`src/rtl/apb_cmd_master.sv`:
```
// apb_cmd_master: valid/ready command to APB setup/access bridge with a registered response port.
// Define APB_CMD_MASTER_TIMEOUT_EN to abort ACCESS after TIMEOUT_CYCLES wait cycles.
module apb_cmd_master #(
   parameter int ADDR_WIDTH     = 32,
   parameter int DATA_WIDTH     = 32,
   parameter int STRB_WIDTH     = DATA_WIDTH/8,
   parameter int TIMEOUT_CYCLES = 16
) (
   input  logic                  PCLK,
   input  logic                  PRESETn,
   input  logic                  cmd_valid,
   output logic                  cmd_ready,
   input  logic                  cmd_write,
   input  logic [ADDR_WIDTH-1:0] cmd_addr,
   input  logic [DATA_WIDTH-1:0] cmd_wdata,
   input  logic [STRB_WIDTH-1:0] cmd_strb,
   output logic                  rsp_valid,
   input  logic                  rsp_ready,
   output logic [DATA_WIDTH-1:0] rsp_rdata,
   output logic                  rsp_err,
   output logic                  rsp_timeout,
   output logic [ADDR_WIDTH-1:0] PADDR,
   output logic                  PSELx,
   output logic                  PENABLE,
   output logic                  PWRITE,
   output logic [DATA_WIDTH-1:0] PWDATA,
   output logic [STRB_WIDTH-1:0] PSTRB,
   input  logic                  PREADY,
   input  logic [DATA_WIDTH-1:0] PRDATA,
   input  logic                  PSLVERR
);
   typedef enum logic [1:0] {IDLE, SETUP, ACCESS, RESP} state_e;
   state_e                state_q;
   logic                  cmd_ready_q, psel_q, penable_q, pwrite_q;
   logic                  rsp_valid_q, rsp_err_q, rsp_timeout_q;
   logic [ADDR_WIDTH-1:0] paddr_q;
   logic [DATA_WIDTH-1:0] pwdata_q, rsp_rdata_q;
   logic [STRB_WIDTH-1:0] pstrb_q;
   logic                  accept, timeout;
   assign accept = state_q == IDLE && cmd_valid && cmd_ready_q;
`ifdef APB_CMD_MASTER_TIMEOUT_EN
   localparam int CW = $clog2(TIMEOUT_CYCLES + 1);
   logic [CW-1:0] cnt_q, cnt_d;
   assign cnt_d   = cnt_q + 1'b1;
   assign timeout = !PREADY && cnt_d == CW'(TIMEOUT_CYCLES);
   always_ff @(posedge PCLK or negedge PRESETn)
      if (!PRESETn) cnt_q <= '0;
      else if (accept) cnt_q <= '0;
      else if (state_q == ACCESS && !PREADY) cnt_q <= cnt_d;
`else
   assign timeout = 1'b0;
`endif
   always_ff @(posedge PCLK or negedge PRESETn)
      if (!PRESETn) begin
         state_q       <= IDLE;
         cmd_ready_q   <= 1'b0;
         psel_q        <= 1'b0;
         penable_q     <= 1'b0;
         pwrite_q      <= 1'b0;
         paddr_q       <= '0;
         pwdata_q      <= '0;
         pstrb_q       <= '0;
         rsp_valid_q   <= 1'b0;
         rsp_rdata_q   <= '0;
         rsp_err_q     <= 1'b0;
         rsp_timeout_q <= 1'b0;
      end else begin
         case (state_q)
            IDLE: begin
               cmd_ready_q <= !accept;
               if (accept) begin
                  psel_q   <= 1'b1;
                  paddr_q  <= cmd_addr;
                  pwrite_q <= cmd_write;
                  pwdata_q <= cmd_wdata;
                  pstrb_q  <= cmd_write ? cmd_strb : '0;
                  state_q  <= SETUP;
               end
            end
            SETUP: begin
               penable_q <= 1'b1;
               state_q   <= ACCESS;
            end
            ACCESS:
               if (PREADY || timeout) begin
                  psel_q        <= 1'b0;
                  penable_q     <= 1'b0;
                  rsp_valid_q   <= 1'b1;
                  rsp_rdata_q   <= PREADY && !pwrite_q ? PRDATA : '0;
                  rsp_err_q     <= PREADY ? PSLVERR : 1'b1;
                  rsp_timeout_q <= !PREADY;
                  state_q       <= RESP;
               end
            default:
               if (rsp_ready) begin
                  rsp_valid_q <= 1'b0;
                  cmd_ready_q <= 1'b1;
                  state_q     <= IDLE;
               end
         endcase
      end
   assign cmd_ready   = cmd_ready_q;
   assign rsp_valid   = rsp_valid_q;
   assign rsp_rdata   = rsp_rdata_q;
   assign rsp_err     = rsp_err_q;
   assign rsp_timeout = rsp_timeout_q;
   assign PADDR       = paddr_q;
   assign PSELx       = psel_q;
   assign PENABLE     = penable_q;
   assign PWRITE      = pwrite_q;
   assign PWDATA      = pwdata_q;
   assign PSTRB       = pstrb_q;
endmodule

```
`config.mk`:
```
export PLATFORM = ihp-sg13g2
export DESIGN_NAME = apb_cmd_master
export DESIGN_NICKNAME = d
export VERILOG_FILES = /design/src/rtl/apb_cmd_master.sv
export SDC_FILE = /design/constraint.sdc
export NUM_CORES = 1
export LEC_CHECK = 0
export BUFFER_PORTS_ARGS = -buffer_cell sg13g2_buf_4
export CAP_MARGIN = 10
export CELL_PAD_IN_SITES_DETAIL_PLACEMENT = 1
export CELL_PAD_IN_SITES_GLOBAL_PLACEMENT = 1
export CORE_ASPECT_RATIO = 1.2
export CORE_MARGIN = 25
export CORE_UTILIZATION = 42
export DETAILED_ROUTE_END_ITERATION = 16
export MAX_ROUTING_LAYER = Metal4
export PLACE_DENSITY = 0.91
export SLEW_MARGIN = 0
export SYNTH_ARGS = -nofsm -noshare
export SYNTH_HDL_FRONTEND = slang
export SYNTH_SLANG_ARGS = --single-unit
```
`constraint.sdc`:
```
create_clock -name PCLK -period 2.6 [get_ports PCLK]
set_clock_uncertainty 0.2 [all_clocks]
set_input_delay 0 -clock PCLK [delete_from_list [all_inputs] [get_ports PCLK]]
set_output_delay 0 -clock PCLK [all_outputs]
set_load 0.01 [all_outputs]
```
==> Word-level counts from Yosys, hierarchy flattened <==
Cells that the tools add are included.
Widths: inputs -> output; s select.
{ "op_classes": {"eq_ne": 4, "mux": 15, "bitwise": 2, "n_reduce_logical": 21} }
{ "op_table": {"columns": ["op", "n"], "rows": [
  ["$mux 32", 1],
  ["$reduce_and 3->1", 3],
  ["$pmux 1 s2", 4],
  ["$reduce_and 2->1", 4],
  ["$reduce_bool 2->1", 4],
  ["$mux 2", 3],
  ["$pmux 2 s3", 1],
  ["$mux 1", 5],
  ["$mux 4", 1],
  ["$ne 2x2->1 const B", 2],
  ["$reduce_bool 4->1", 1],
  ["$reduce_or 2->1", 2],
  ["$logic_and 1x1->1", 3],
  ["$logic_not 1->1", 3],
  ["$eq 2x1->1 const B", 1],
  ["$eq 2x2->1 const B", 1],
  ["$logic_not 2->1", 1],
  ["$not 1->1", 2]
]} }
{ "totals": {"register_bits": 109, "in_bits": 107, "out_inout_bits": 107, "wordCells": 54} }

==> Depth between registers and ports, before layout <==
{ "depth": {"ltp_word": 5, "ltp_mapped": 5, "depth_no_buf": 3} }

==> Worst setup path after synthesis <==
OpenSTA, ideal clock, no wires.
{ "synth_timing": {"path_kind": "flip-flop to flip-flop", "start": "register state_q[1]", "end": "register pwrite_q (netlist: PWRITE)", "arrival_time_ns": 0.773, "t_required_ns": 2.277, "slack_ns": 1.503, "path_stages_with_launch": 6, "path_buffers": 2, "cell_sequence": "dfrbpq_1 nor2_2 and3_1 buf_8 buf_8 mux2_2"} }
{ "synth_via": {"elab_chain_len": 4} }
{ "synth_lines": {"columns": ["item", "line_no", "source"], "rows": [
  ["start: declaration", "33", "state_e state_q;"],
  ["start signal: assignment", "55", "state_q <= IDLE;"],
  ["start signal: assignment", "77", "state_q <= SETUP;"],
  ["start signal: assignment", "82", "state_q <= ACCESS;"],
  ["$logic_not 2->1 (*)", "40, 68", null],
  ["$logic_and 1x1->1 (2 in a row)", "40", "assign accept = state_q == IDLE && cmd_valid && cmd_ready_q;"],
  ["$reduce_and 2->1 (no source line) (*)", null, null],
  ["end signal: assignment", "74", "pwrite_q <= cmd_write;"],
  ["end: declaration", "34", "logic cmd_ready_q, psel_q, penable_q, pwrite_q;"]
]} }
Every way passes the cells marked *; elsewhere a longest branch is shown, timed or not.
A chain may end at the register's enable or synchronous reset.

==> Worst setup path in the final report <==
{ "layout_timing": {"start": "register state_q[1]", "end": "register pwdata_q[18] (netlist: PWDATA[18])"} }
{ "layout_via": {"elab_chain_len": 4} }
{ "layout_lines": {"columns": ["item", "line_no", "source"], "rows": [
  ["$logic_not 2->1 (*)", "40, 68", null],
  ["$logic_and 1x1->1 (2 in a row)", "40", null],
  ["$reduce_and 2->1 (no source line) (*)", null, null],
  ["end signal: assignment", "75", "pwdata_q <= cmd_wdata;"],
  ["end: declaration", "37", "logic [DATA_WIDTH-1:0] pwdata_q, rsp_rdata_q;"]
]} }
Marked as above.

==> run summary <==
Slowest cell on crit path = and3_1
Clock root buffer master = buf_8
First-pass GRT wire length = 41300 µm
Most frequent cells in the layout = buf_4, dlygate4sd3_1, dfrbpq_1
Critical path destination = PWDATA[18]
Crit start category = flop
Syn Inst Count = 318
Chip height = 201 µm
Run status = finished with violations
WL per Instance = 43.7 µm
DIE WIDTH = 176 µm
Post-cts gate resize count = 0
Hold Path Origin = cmd_valid
Share of cells above drive strength 1 = 40.6%
Largest net degree at the start of global routing = 17
Area growth syn-to-layout = 72.5%
Tot Pwr = 7.92 mW
# Taps = 0
Worst Setup SP = state_q[1]
Number of inserted diodes = 0
Yosys reg bits = 109
DRT Pass-1 Iters = 4
Max cap viols = 0
Placer Congestion = 0.757
Critical Path AT = 1.64 ns
CP required = 2.57 ns
Setup TNS = 0 ns
R2R Setup Slk = 0.94 ns
Yosys Warn Count = 1
Violated checks = max-fanout violations
Netlist cell types = 20
Reg-to-reg startpoint = state_q[1]
Max Root-Sink Buffers = 2
Final #Nets = 800
Hold Path Class = primary input to flop
Final setup vio count = 0
Power Dens Cells = 572 nW/µm²
Critical Path Max Stage Delay = 0.27 ns
Worst-margin pin slew = 0.298 ns
Core Box Area = 18500 µm²
Critical Path Fanout Max = 8
Synthesized Nets = 425
Cell chain of the critical path = nor2_2 -> and3_1 -> buf_2 -> buf_1 -> mux2_2
# IOs = 214
Fillers = 923
Starting Density = 43.3%
Post-DP HPWL = 18200 µm
Mapped Avg Cell Area = 25.3 µm²
Postcts setup bufs = 0
Final Util = 74.7%
Cell count of the worst reg-to-reg path = 5
Max-fanout violation count = 1
Total gr overflow = 0
DRC = 0
Max Clock Freq = 601 MHz
RSZ-0062 raised after global routing = no
Tmin final = 1.66 ns
Crit. End Element = flop
Cell Area, Synth = 8030 µm²
CTS tree = done
Worst skew pair latency = 0.30 ns
Antenna-violating nets left = 0
Sequential-to-total area share from yosys stat = 66.5%
Commonest non-fill, non-tap cell in the layout = buf_4
Hold Vio Cnt, Final = 0
Via Count = 4096
Drt total wl = 30300 µm
Pre-CTS setup slack = 1.04 ns
Num rows = 39
Final max-slew violation count = 0
Worst-path clk slew = 0.03 ns
Slack of the critical path = 0.935 ns
Initial DRC Count = 286
IO buf count = 213
Crit Path Category = flop to flop
Die area = 35500 µm²
Initial antenna violation count = 0
Worst vdd ir = 6.86 mV
Total track usage = 15.4%
Slew headroom = 88.1%
Worst r2r dst = PWDATA[18]
Crit share post-route = 64.0%
Vias/cell = 5.90
CTS Sinks = 109
Vias in the first global route = 4382
Leakage power = 392 nW
H-tree depth = 4
Number of CTS-inserted buffers = 17
[critical path: cells and delay by family, from the launching register on]
kind | cells | cell delay [ns]
buf+inv | 2 | 0.46
mux | 1 | 0.26
flops | 1 | 0.25
simple gates | 2 | 0.37
[report_power, final]
| group | switching, mW | internal (mW) | total [mW] |
|---|---|---|---|
| combinational | 1.07 | 1.62 | 2.68 |
| clock | 0.500 | 0.925 | 1.42 |
| sequential | 0.404 | 3.41 | 3.81 |
[how the worst min path moves through the flow]
stage	end	slack [ns]	depth (start not counted)
finish	cmd_ready	0.05	4
floorplan	PADDR[0]	-0.10	0
CTS	PSTRB[2]	-0.23	3
detailed placement	rsp_rdata[4]	-0.02	3
global route	cmd_ready	0.05	4
global placement	rsp_rdata[26]	-0.03	3
[logic make-up (layout without fill, tap and decap cells)]
kind of cell	after synthesis	count (layout)	synth area share, %
AND/OR/NAND/NOR	79	79	8.22
flip-flops	109	109	66.5
AO/OA/AOI/OAI	39	39	4.45
multiplexers	70	70	16.9
buffers and inverters	21	397	3.93
[metal layers]
layer / global-route usage, % / wire length [µm] / vias to the layer above
Metal4: 0.411 / 989 / 0
Metal1: - / - / 1925
Metal2: 32.5 / 18600 / 2059
Metal3: 13.7 / 10800 / 112
Metal5: - / 0 / -
[layout make-up]
class / count / area [µm²] / area share, %
repair buffers: 375 / 5360 / 38.7
clock inverters: 3 / 16.3 / 0.118
multi-input cells: 188 / 2380 / 17.2
clock buffers: 17 / 749 / 5.41
inverters: 2 / 10.9 / 0.0786
flip-flops and latches: 109 / 5340 / 38.5
[cells in the mapped netlist]
master,count,area share (%)
nand3_1,1,0.11
buf_8,9,2.6
mux2_1,21,4.7
or2_1,1,0.11
and2_1,5,0.56
a21o_1,1,0.16
buf_2,3,0.34
mux2_2,49,12
buf_4,2,0.36
nor2_2,1,0.14
nand2b_1,32,3.6
nand2_1,36,3.3
dfrbpq_1,109,66
nand3b_1,1,0.16
inv_1,2,0.14
buf_1,5,0.45
o21ai_1,34,3.8
nor2b_1,1,0.11
a21oi_1,4,0.45
and3_1,1,0.16
[sequential cells by signal, summed over array words and instances, names as in the netlist]
register,cells
PADDR,32
PENABLE,1
PSELx,1
PSTRB,4
PWDATA,32
PWRITE,1
cmd_ready,1
rsp_err,1
rsp_rdata,32
rsp_timeout,1
rsp_valid,1
state_q,2
[metrics by stage]
step           std cells  hold WS, ns  area [µm²]
3_5_place_dp         554      -0.0214       11100
2_1_floorplan        318       -0.103        8030
5_1_grt              694       0.0500       13900
3_3_place_gp         554      -0.0265       11100
6_report             694       0.0468       13900
4_1_cts              690       -0.226       13800
[what timing repair did]
item | CTS | global route
setup endpoints to repair | 0 | 0
hold buffers | 116 | 4
hold endpoints to repair | 123 | 4
Power figures use the tool's default switching activity.
